===== src/rtl/spi_xfer_sched.sv =====
`default_nettype none
// ============================================================================
// Module      : spi_xfer_sched
// Description : Round-robin scheduler for two requesters in front of an SPI
//               master. Handles retries on error, timeout abort, one response
//               per request.
// Revision    : 1.0 - initial release
// ============================================================================
module spi_xfer_sched #(
    parameter int WIDTH     = 11,
    parameter int MAX_RETRY = 2,
    parameter int TIMEOUT   = 64,
    parameter int GAP       = 4
) (
    input  logic             clk,
    input  logic             reset,
    input  logic [1:0]       req,
    input  logic [WIDTH-1:0] req_data0,
    input  logic [WIDTH-1:0] req_data1,
    input  logic [1:0]       req_tgt,
    output logic [1:0]       ack,
    output logic             m_start,
    output logic [1:0]       m_sel,
    output logic [WIDTH-1:0] m_data,
    input  logic             m_done,
    input  logic             m_err,
    input  logic [WIDTH-1:0] m_rdata,
    output logic             rsp_valid,
    output logic             rsp_id,
    output logic [WIDTH-1:0] rsp_data,
    output logic             rsp_fail,
    output logic             rsp_tmo,
    output logic             busy
);

    localparam int c_tmr_w = $clog2(TIMEOUT);
    localparam int c_gap_w = (GAP > 1) ? $clog2(GAP) : 1;
    localparam int c_rty_w = (MAX_RETRY > 0) ? $clog2(MAX_RETRY + 1) : 1;

    localparam logic [c_tmr_w-1:0] c_tmr_last  = c_tmr_w'(TIMEOUT - 1);
    localparam logic [c_gap_w-1:0] c_gap_last  = c_gap_w'(GAP - 1);
    localparam logic [c_rty_w-1:0] c_max_retry = c_rty_w'(MAX_RETRY);

    typedef enum logic [2:0] {
        S_IDLE  = 3'd0,
        S_START = 3'd1,
        S_WAIT  = 3'd2,
        S_GAP   = 3'd3,
        S_RESP  = 3'd4
    } state_t;

    state_t             r_state, w_state_nxt;
    logic               r_last, w_last_nxt;
    logic               r_id, w_id_nxt;
    logic [WIDTH-1:0]   r_frame, w_frame_nxt;
    logic               r_tgt, w_tgt_nxt;
    logic [c_rty_w-1:0] r_retry, w_retry_nxt;
    logic [c_tmr_w-1:0] r_timer, w_timer_nxt;
    logic [c_gap_w-1:0] r_gap, w_gap_nxt;
    logic               w_win;

    logic [1:0]         w_ack_nxt;
    logic               w_start_nxt;
    logic [1:0]         w_sel_nxt;
    logic [WIDTH-1:0]   w_mdata_nxt;
    logic               w_rsp_valid_nxt;
    logic               w_rsp_id_nxt;
    logic [WIDTH-1:0]   w_rsp_data_nxt;
    logic               w_rsp_fail_nxt;
    logic               w_rsp_tmo_nxt;
    logic               w_busy_nxt;

    always_comb begin
        w_state_nxt     = r_state;
        w_last_nxt      = r_last;
        w_id_nxt        = r_id;
        w_frame_nxt     = r_frame;
        w_tgt_nxt       = r_tgt;
        w_retry_nxt     = r_retry;
        w_timer_nxt     = r_timer;
        w_gap_nxt       = r_gap;
        w_win           = 1'b0;
        w_ack_nxt       = 2'b00;
        w_start_nxt     = 1'b0;
        w_sel_nxt       = m_sel;
        w_mdata_nxt     = m_data;
        w_rsp_valid_nxt = 1'b0;
        w_rsp_id_nxt    = rsp_id;
        w_rsp_data_nxt  = rsp_data;
        w_rsp_fail_nxt  = rsp_fail;
        w_rsp_tmo_nxt   = rsp_tmo;

        case (r_state)
            S_IDLE: begin
                if (req != 2'b00) begin
                    // On a tie the requester that did not win last time goes first
                    w_win       = (req == 2'b11) ? ~r_last : req[1];
                    w_id_nxt    = w_win;
                    w_last_nxt  = w_win;
                    w_frame_nxt = w_win ? req_data1 : req_data0;
                    w_tgt_nxt   = req_tgt[w_win];
                    w_retry_nxt = '0;
                    w_ack_nxt   = w_win ? 2'b10 : 2'b01;
                    w_state_nxt = S_START;
                end
            end
            S_START: begin
                w_start_nxt = 1'b1;
                w_sel_nxt   = r_tgt ? 2'b10 : 2'b01;
                w_mdata_nxt = r_frame;
                w_timer_nxt = '0;
                w_state_nxt = S_WAIT;
            end
            S_WAIT: begin
                w_timer_nxt = r_timer + 1'b1;
                if (m_done) begin
                    w_sel_nxt   = 2'b00;
                    w_mdata_nxt = '0;
                    if (m_err && (r_retry < c_max_retry)) begin
                        w_retry_nxt = r_retry + 1'b1;
                        w_gap_nxt   = '0;
                        w_state_nxt = S_GAP;
                    end else begin
                        w_rsp_valid_nxt = 1'b1;
                        w_rsp_id_nxt    = r_id;
                        w_rsp_data_nxt  = m_rdata;
                        w_rsp_fail_nxt  = m_err;
                        w_rsp_tmo_nxt   = 1'b0;
                        w_state_nxt     = S_RESP;
                    end
                end else if (r_timer == c_tmr_last) begin
                    w_sel_nxt       = 2'b00;
                    w_mdata_nxt     = '0;
                    w_rsp_valid_nxt = 1'b1;
                    w_rsp_id_nxt    = r_id;
                    w_rsp_data_nxt  = '0;
                    w_rsp_fail_nxt  = 1'b1;
                    w_rsp_tmo_nxt   = 1'b1;
                    w_state_nxt     = S_RESP;
                end
            end
            S_GAP: begin
                w_gap_nxt = r_gap + 1'b1;
                if (r_gap == c_gap_last) begin
                    w_state_nxt = S_START;
                end
            end
            S_RESP: begin
                w_state_nxt = S_IDLE;
            end
            default: begin
                w_state_nxt = S_IDLE;
            end
        endcase

        w_busy_nxt = (w_state_nxt != S_IDLE);
    end

    always_ff @(posedge clk) begin
        if (reset) begin
            r_state   <= S_IDLE;
            r_last    <= 1'b1;
            r_id      <= 1'b0;
            r_frame   <= '0;
            r_tgt     <= 1'b0;
            r_retry   <= '0;
            r_timer   <= '0;
            r_gap     <= '0;
            ack       <= 2'b00;
            m_start   <= 1'b0;
            m_sel     <= 2'b00;
            m_data    <= '0;
            rsp_valid <= 1'b0;
            rsp_id    <= 1'b0;
            rsp_data  <= '0;
            rsp_fail  <= 1'b0;
            rsp_tmo   <= 1'b0;
            busy      <= 1'b0;
        end else begin
            r_state   <= w_state_nxt;
            r_last    <= w_last_nxt;
            r_id      <= w_id_nxt;
            r_frame   <= w_frame_nxt;
            r_tgt     <= w_tgt_nxt;
            r_retry   <= w_retry_nxt;
            r_timer   <= w_timer_nxt;
            r_gap     <= w_gap_nxt;
            ack       <= w_ack_nxt;
            m_start   <= w_start_nxt;
            m_sel     <= w_sel_nxt;
            m_data    <= w_mdata_nxt;
            rsp_valid <= w_rsp_valid_nxt;
            rsp_id    <= w_rsp_id_nxt;
            rsp_data  <= w_rsp_data_nxt;
            rsp_fail  <= w_rsp_fail_nxt;
            rsp_tmo   <= w_rsp_tmo_nxt;
            busy      <= w_busy_nxt;
        end
    end

endmodule
`default_nettype wire

===== config.mk =====
export PLATFORM = ihp-sg13g2
export DESIGN_NAME = spi_xfer_sched
export DESIGN_NICKNAME = d
export VERILOG_FILES = /design/src/rtl/spi_xfer_sched.sv
export SDC_FILE = /design/constraint.sdc
export NUM_CORES = 1
export LEC_CHECK = 0
export BUFFER_PORTS_ARGS = -buffer_cell sg13g2_buf_4
export CAP_MARGIN = 20
export CORE_ASPECT_RATIO = 0.5
export CORE_MARGIN = 24
export CORE_UTILIZATION = 57
export CTS_CLUSTER_DIAMETER = 150
export DETAILED_ROUTE_END_ITERATION = 8
export MAX_ROUTING_LAYER = Metal4
export PLACE_DENSITY = 0.85
export SLEW_MARGIN = 20
export SYNTH_ARGS = -nofsm -noshare
export SYNTH_HDL_FRONTEND = slang
export SYNTH_SLANG_ARGS = --single-unit

===== constraint.sdc =====
create_clock -name clk -period 1.8 [get_ports clk]
set_input_delay 0.36 -clock clk [delete_from_list [all_inputs] [get_ports clk]]
set_output_delay 0.36 -clock clk [all_outputs]
set_load 0.01 [all_outputs]

==> run summary, run 1 <==
Max Root-Sink Buffers -> 2
cell family with most CP delay -> simple AND/OR/NAND/NOR gates
Yosys cell types -> 29
latest clock arrival within the worst-skew pair -> 0.33 ns
status -> finished, violations left
CTS buffer count -> 17
input/output buffers -> 72
sequential area share after synthesis -> 54.7%
vias post-DR -> 2729
failing checks -> fanout limit
routed vias/inst -> 5.70
Crit Path Category -> reg -> reg
Synth warnings -> 1
cell chain of the critical path -> nand4_1 -> or4_1 -> nand2_1 -> buf_1 -> a21oi_1
Worst path max stage delay -> 0.28 ns
cell area after layout -> 0.00709 mm^2
Mapped Area -> 0.00529 mm^2
crit path max fanout -> 8
Synth area leader -> dfrbpq_1
DR iter-0 viols -> 254
die width -> 184 um
Routed Antenna Nets -> 0
initial antenna violation count -> 0
Clock Sinks -> 59
fmax -> 740 MHz
Final Max Slew Viols -> 0
1st-pass router iterations -> 4
Leak -> 153 nW
count of state elements after synthesis -> 59
Syn Inst Count -> 323
critical path endpoint category -> register
CP bufs+invs -> 1
Die Ht -> 116 um
Clk pin slew, worst setup/hold paths -> 0.03 ns
All-Layer GR Usage -> 10.3%
Setup Skew -> 0.00580 ns
number of global-route vias before repair -> 2729
crit path launch type -> register
Synth top cells by count -> dfrbpq_1, nand2_1, a21oi_1, inv_1, nor2_1
Core ar. -> 0.00873 mm^2
Starting Density -> 60.5%
RePlAce Congestion -> 0.714
P&R area growth vs syn -> 34.2%
number of fill cells in the layout -> 363
WL/cell -> 23.7 um
aggregate global routing overflow -> 0
Final Net Count -> 517
DP Wirelength -> 9.08 mm
WP data arrival -> 1.56 ns
Post-CTS Setup Bufs -> 0
# H-tree levels -> 4
root buffer cell -> buf_4
placed inst area -> 0.00667 mm^2
part of the cycle the worst path needs -> 75.1%
CTS tree -> done
Resized Gates After CTS -> 0
Antenna Cells -> 0
final setup vio count -> 0
Synth Flop Type -> dfrbpq_1
Post-Syn Area per Cell -> 16.4 um^2
first-pass GRT wire length -> 17.9 mm
cell row count -> 17
DIE AREA -> 0.0214 mm^2
Critical-path top delay cell -> or4_1
crit path time final -> 1.35 ns
synth top area cells -> dfrbpq_1, nand2_1, a21oi_1
RSZ-0062 raised after global routing -> no
Worst VDD drop -> 7.70 mV
DRC -> 0
most instantiated library cell after synthesis -> dfrbpq_1
Post-CTS Hold Fix Bufs -> 0
Design Power -> 3.29 mW
max-cap violations -> 0
max-fanout violation count -> 1
Ports -> 73
layout cell share with drive strength beyond 1 -> 19.2%
largest net degree at the start of global routing -> 17
Tapcells -> 0
power density over the cells -> 464 mW/mm^2
Req. time, crit path -> 2.00 ns
Post-Route WL -> 11.4 mm
Tightest Pin Transition -> 0.273 ns
area share of the largest cell type after synthesis -> 54.7%
final hold violation count -> 0
Final TNS setup -> 0 ns
Worst Hold Class -> in -> reg
Slew HR -> 89.1%
-- final cells by class --
class,count,area [um^2],share of cell area [%]
Clock inverter,5,27.2,0.384
Timing Repair Buffer,94,1200,17.0
Tie cell,59,428,6.04
Sequential cell,59,2890,40.8
Clock buffer,17,392,5.53
Multi-Input combinational cell,225,2040,28.8
Inverter,20,109,1.53
-- flip-flops by register name, indices dropped and copies added, names as in the netlist --
signal and count:
ack 2, busy 1, m_data 11, m_sel 2, m_start 1, r_frame 11
r_gap 2, r_id 1, r_last 1, r_retry 2, r_state 3, r_tgt 1
r_timer 6, rsp_data 11, rsp_fail 1, rsp_id 1, rsp_tmo 1, rsp_valid 1
-- per-layer routing --
layer	routed length, um	up-vias	track usage (%)
Metal4	381	0	0.145
Metal1	-	1419	-
Metal5	0	-	-
Metal3	5240	87	12.0
Metal2	5730	1223	18.2
-- metrics by stage --
stage	std cells	hold WS, ns	setup slack (ns)	utilization (%)
after global placement	457	0.282	0.503	76.4
after global routing	479	0.146	0.294	81.3
after floorplan	381	0.269	0.796	-
final	479	0.180	0.448	81.3
after detailed placement	457	0.279	0.397	76.4
after CTS	479	0.166	0.449	81.3
-- logic make-up after synthesis --
group	share of synthesized area [%]
compound gates	14.9
buf+inv	6.56
flops	54.7
mux	0.343
other cells	0.137
simple gates	23.3
-- cells in the final DEF (no fill, tap or decap), types with 2 or more instances in the layout --
| cell type | instances |
|---|---|
| buf_4 | 73 |
| dfrbpq_1 | 59 |
| tiehi | 59 |
| nand2_1 | 57 |
| a21oi_1 | 37 |
| inv_1 | 25 |
| buf_1 | 22 |
| nor2_1 | 20 |
| o21ai_1 | 18 |
| a22oi_1 | 17 |
| buf_8 | 16 |
| nor4_1 | 12 |
| nand3_1 | 10 |
| nor3_1 | 9 |
| nand2b_1 | 8 |
| nand4_1 | 7 |
| nor2b_1 | 6 |
| a21o_1 | 6 |
| or2_1 | 5 |
| and2_1 | 3 |
| a221oi_1 | 2 |
| and4_1 | 2 |
-- worst paths after layout --
check	end	startpoint	slack, ns	depth (start not counted)
worst max-delay path	rsp_data[2]$_SDFFE_PP0P_	r_timer[3]$_SDFFE_PP0P_	0.45	5
worst min-delay path	r_retry[0]$_SDFFE_PP0P_	reset	0.18	2
worst max register to register	rsp_data[2]$_SDFFE_PP0P_	r_timer[3]$_SDFFE_PP0P_	0.45	5
worst min register to register	rsp_fail$_SDFFE_PP0P_	rsp_fail$_SDFFE_PP0P_	0.30	2
-- power by group --
group / switching [mW] / internal (mW)
sequential: 0.0375 / 1.88
clock: 0.382 / 0.677
combinational: 0.178 / 0.140
Note: power is estimated with default switching activity, not from simulation.
==> run 2, diff against run 1 <==
- CORE_UTILIZATION: 57 -> 54
- PLACE_DENSITY: 0.85 -> 0.81
- clock period: 1.8 -> 1.3 ns (I/O delays scaled with it)
==> run summary, run 2 (same netlist as run 1, synthesis figures left out) <==
status -> finished, violations left (unchanged)
failing checks -> fanout limit (unchanged)
Final Max Slew Viols -> 0 (unchanged)
All-Layer GR Usage -> 10.6% (was 10.3%)
routed vias/inst -> 5.72 (was 5.70)
final setup vio count -> 0 (unchanged)
Ports -> 73 (unchanged)
1st-pass router iterations -> 4 (unchanged)
minimum hold slack -> 0.128 ns (was 0.180 ns)
pre-CTS setup slack -> 0.0881 ns (was 0.397 ns)
Tapcells -> 0 (unchanged)
Combinational Power Share -> 8.2% (was 9.7%)
power density over the cells -> 750 mW/mm^2 (was 464 mW/mm^2)
Crit Path Category -> reg -> reg (unchanged)
Reg power frac -> 46.9% (was 58.2%)
setup slack after layout -> 0.107 ns (was 0.448 ns)
cell family with most CP delay -> simple AND/OR/NAND/NOR gates (unchanged)
Critical-path top delay cell -> nor4_1 (was or4_1)
# H-tree levels -> 4 (unchanged)
Reg2Reg Setup Slack -> 0.11 ns (was 0.45 ns)
Post-Route WL -> 12.2 mm (was 11.4 mm)
DRC -> 0 (unchanged)
RePlAce Congestion -> 0.724 (was 0.714)
largest net degree at the start of global routing -> 17 (unchanged)
initial antenna violation count -> 0 (unchanged)
critical path endpoint category -> register (unchanged)
Setup Skew -> 0.00982 ns (was 0.00580 ns)
Design Power -> 5.67 mW (was 3.29 mW)
Leak -> 157 nW (was 153 nW)
Sw Ratio -> 17.8% (was 18.1%)
cell row count -> 17 (unchanged)
Core ar. -> 0.00898 mm^2 (was 0.00873 mm^2)
cell chain of the critical path -> or2_1 -> buf_1 -> nor4_1 -> nor2_1 -> a21oi_1 (was nand4_1 -> or4_1 -> nand2_1 -> buf_1 -> a21oi_1)
Die Ht -> 118 um (was 116 um)
max-cap violations -> 0 (unchanged)
root buffer cell -> buf_8 (was buf_4)
Routed Antenna Nets -> 0 (unchanged)
CTS tree -> done (unchanged)
most common cell after layout, fill and taps aside -> buf_4 (unchanged)
RSZ-0062 raised after global routing -> no (unchanged)
Post-CTS Hold Fix Bufs -> 0 (unchanged)
input/output buffers -> 72 (unchanged)
Worst VDD drop -> 6.55 mV (was 7.70 mV)
Clk pin slew, worst setup/hold paths -> 0.03 ns (about the same)
commonest non-fill, non-tap cells in the layout -> buf_4, dfrbpq_1, tiehi, nand2_1, a21oi_1 (unchanged)
Sw Pwr -> 1.01 mW (was 597 uW)
Tightest Pin Transition -> 0.304 ns (was 0.273 ns)
Int Pwr -> 4.66 mW (was 2.70 mW)
CTS buffer count -> 17 (unchanged)
part of the cycle the worst path needs -> 91.7% (was 75.1%)
DP Wirelength -> 8.98 mm (was 9.08 mm)
CP bufs+invs -> 1 (unchanged)
Slew HR -> 87.9% (was 89.1%)
fmax -> 838 MHz (was 740 MHz)
Worst path max stage delay -> 0.26 ns (was 0.28 ns)
crit path time final -> 1.19 ns (was 1.35 ns)
vias post-DR -> 2793 (was 2729)
die width -> 188 um (was 184 um)
Final TNS setup -> 0 ns (unchanged)
Max Root-Sink Buffers -> 2 (unchanged)
Clock power frac -> 44.9% (was 32.2%)
first-pass GRT wire length -> 19.2 mm (was 17.9 mm)
final hold violation count -> 0 (unchanged)
number of global-route vias before repair -> 2864 (was 2729)
latest clock arrival within the worst-skew pair -> 0.29 ns (was 0.33 ns)
hold endpoint -> r_tgt$_SDFFE_PP0P_ (was r_retry[0]$_SDFFE_PP0P_)
aggregate global routing overflow -> 0 (unchanged)
Req. time, crit path -> 1.46 ns (was 2.00 ns)
Min-Delay Path Depth -> 3 (was 2)
crit path max fanout -> 8 (unchanged)
Antenna Cells -> 0 (unchanged)
WP data arrival -> 1.35 ns (was 1.56 ns)
DIE AREA -> 0.0222 mm^2 (was 0.0214 mm^2)
DP Cell Count -> 466 (was 457)
Post-Layout Cell Count -> 488 (was 479)
P&R area growth vs syn -> 43.0% (was 34.2%)
Reg-to-Reg End -> rsp_data[2]$_SDFFE_PP0P_ (unchanged)
Worst Hold Class -> in -> reg (unchanged)
Final Net Count -> 526 (was 517)
DR iter-0 viols -> 314 (was 254)
WL/cell -> 25.0 um (was 23.7 um)
FF-to-FF Start -> r_state[0]$_SDFF_PP0_ (was r_timer[3]$_SDFFE_PP0P_)
Starting Density -> 58.9% (was 60.5%)
layout cell share with drive strength beyond 1 -> 20.5% (was 19.2%)
crit path launch type -> register (unchanged)
Reg2Reg Depth -> 5 (unchanged)
biggest regs -> m_data x11, r_frame x11, rsp_data x11 (unchanged)
hold wc startpoint -> req_tgt[1] (was reset)
Clock Sinks -> 59 (unchanged)
max-fanout violation count -> 1 (unchanged)
-- run 2: cell count changes in the layout (fill, tap and decap cells not counted), moves of 3 or more --
cell	previous run	this run
buf_2	0	4
buf_16	0	16
buf_8	16	2
buf_1	22	25
-- run 2: timing repair --
item | CTS | global route
resized for setup | 0 | 3
setup endpoints to repair | 0 | 4
setup buffers | 0 | 0
-- run 2: worst max-delay path by stage --
stage	end	slack, ns	startpoint	depth (start not counted)
after global routing	rsp_data[3]$_SDFFE_PP0P_	0.008	r_state[1]$_SDFF_PP0_	6
after floorplan	m_data[0]$_SDFFE_PP0P_	0.30	r_timer[0]$_SDFFE_PP0P_	5
after CTS	rsp_data[0]$_SDFFE_PP0P_	0.09	r_state[1]$_SDFF_PP0_	6
after global placement	rsp_data[3]$_SDFFE_PP0P_	0.16	m_done	6
final	rsp_data[2]$_SDFFE_PP0P_	0.11	r_state[0]$_SDFF_PP0_	5
after detailed placement	rsp_data[3]$_SDFFE_PP0P_	0.09	m_done	6
-- run 2: through the flow --
stage | utilization [%] | area [um^2]
6_report | 84.2 | 7560
5_1_grt | 84.2 | 7560
4_1_cts | 84.1 | 7540
3_5_place_dp | 75.4 | 6770
3_3_place_gp | 75.4 | 6770
2_1_floorplan | - | 5710
-- run 2: layer usage --
metal	track usage, %	vias to the layer above	wire length [um]
Metal5	-	-	0
Metal4	0.303	0	379
Metal3	12.8	101	5650
Metal2	18.1	1254	6170
Metal1	-	1438	-
-- run 2: cell type report --
type / count / area (um^2)
sequential: 59 / 2890
multi-input combinational: 225 / 2060
fill: 308 / 1420
timing repair buffer: 103 / 1300
clock buffer: 17 / 749
tie: 59 / 428
inverter: 20 / 109
clock inverter: 5 / 27.2
-- run 2: tightest hold or removal path, cell delays in order --
cell and delay (ns):
buf_4 0.06, nand2_1 0.03, nand2_1 0.04
-- run 2: power groups by stage --
stage          Sequential (mW)  Clock [mW]  Combinational [mW]
6_report                  2.66        2.55               0.466
5_1_grt                   2.67        2.66               0.514
4_1_cts                   2.66        2.57               0.459
3_5_place_dp              2.67           0               0.447
3_3_place_gp              2.67           0               0.438
2_1_floorplan             2.67           0               0.261
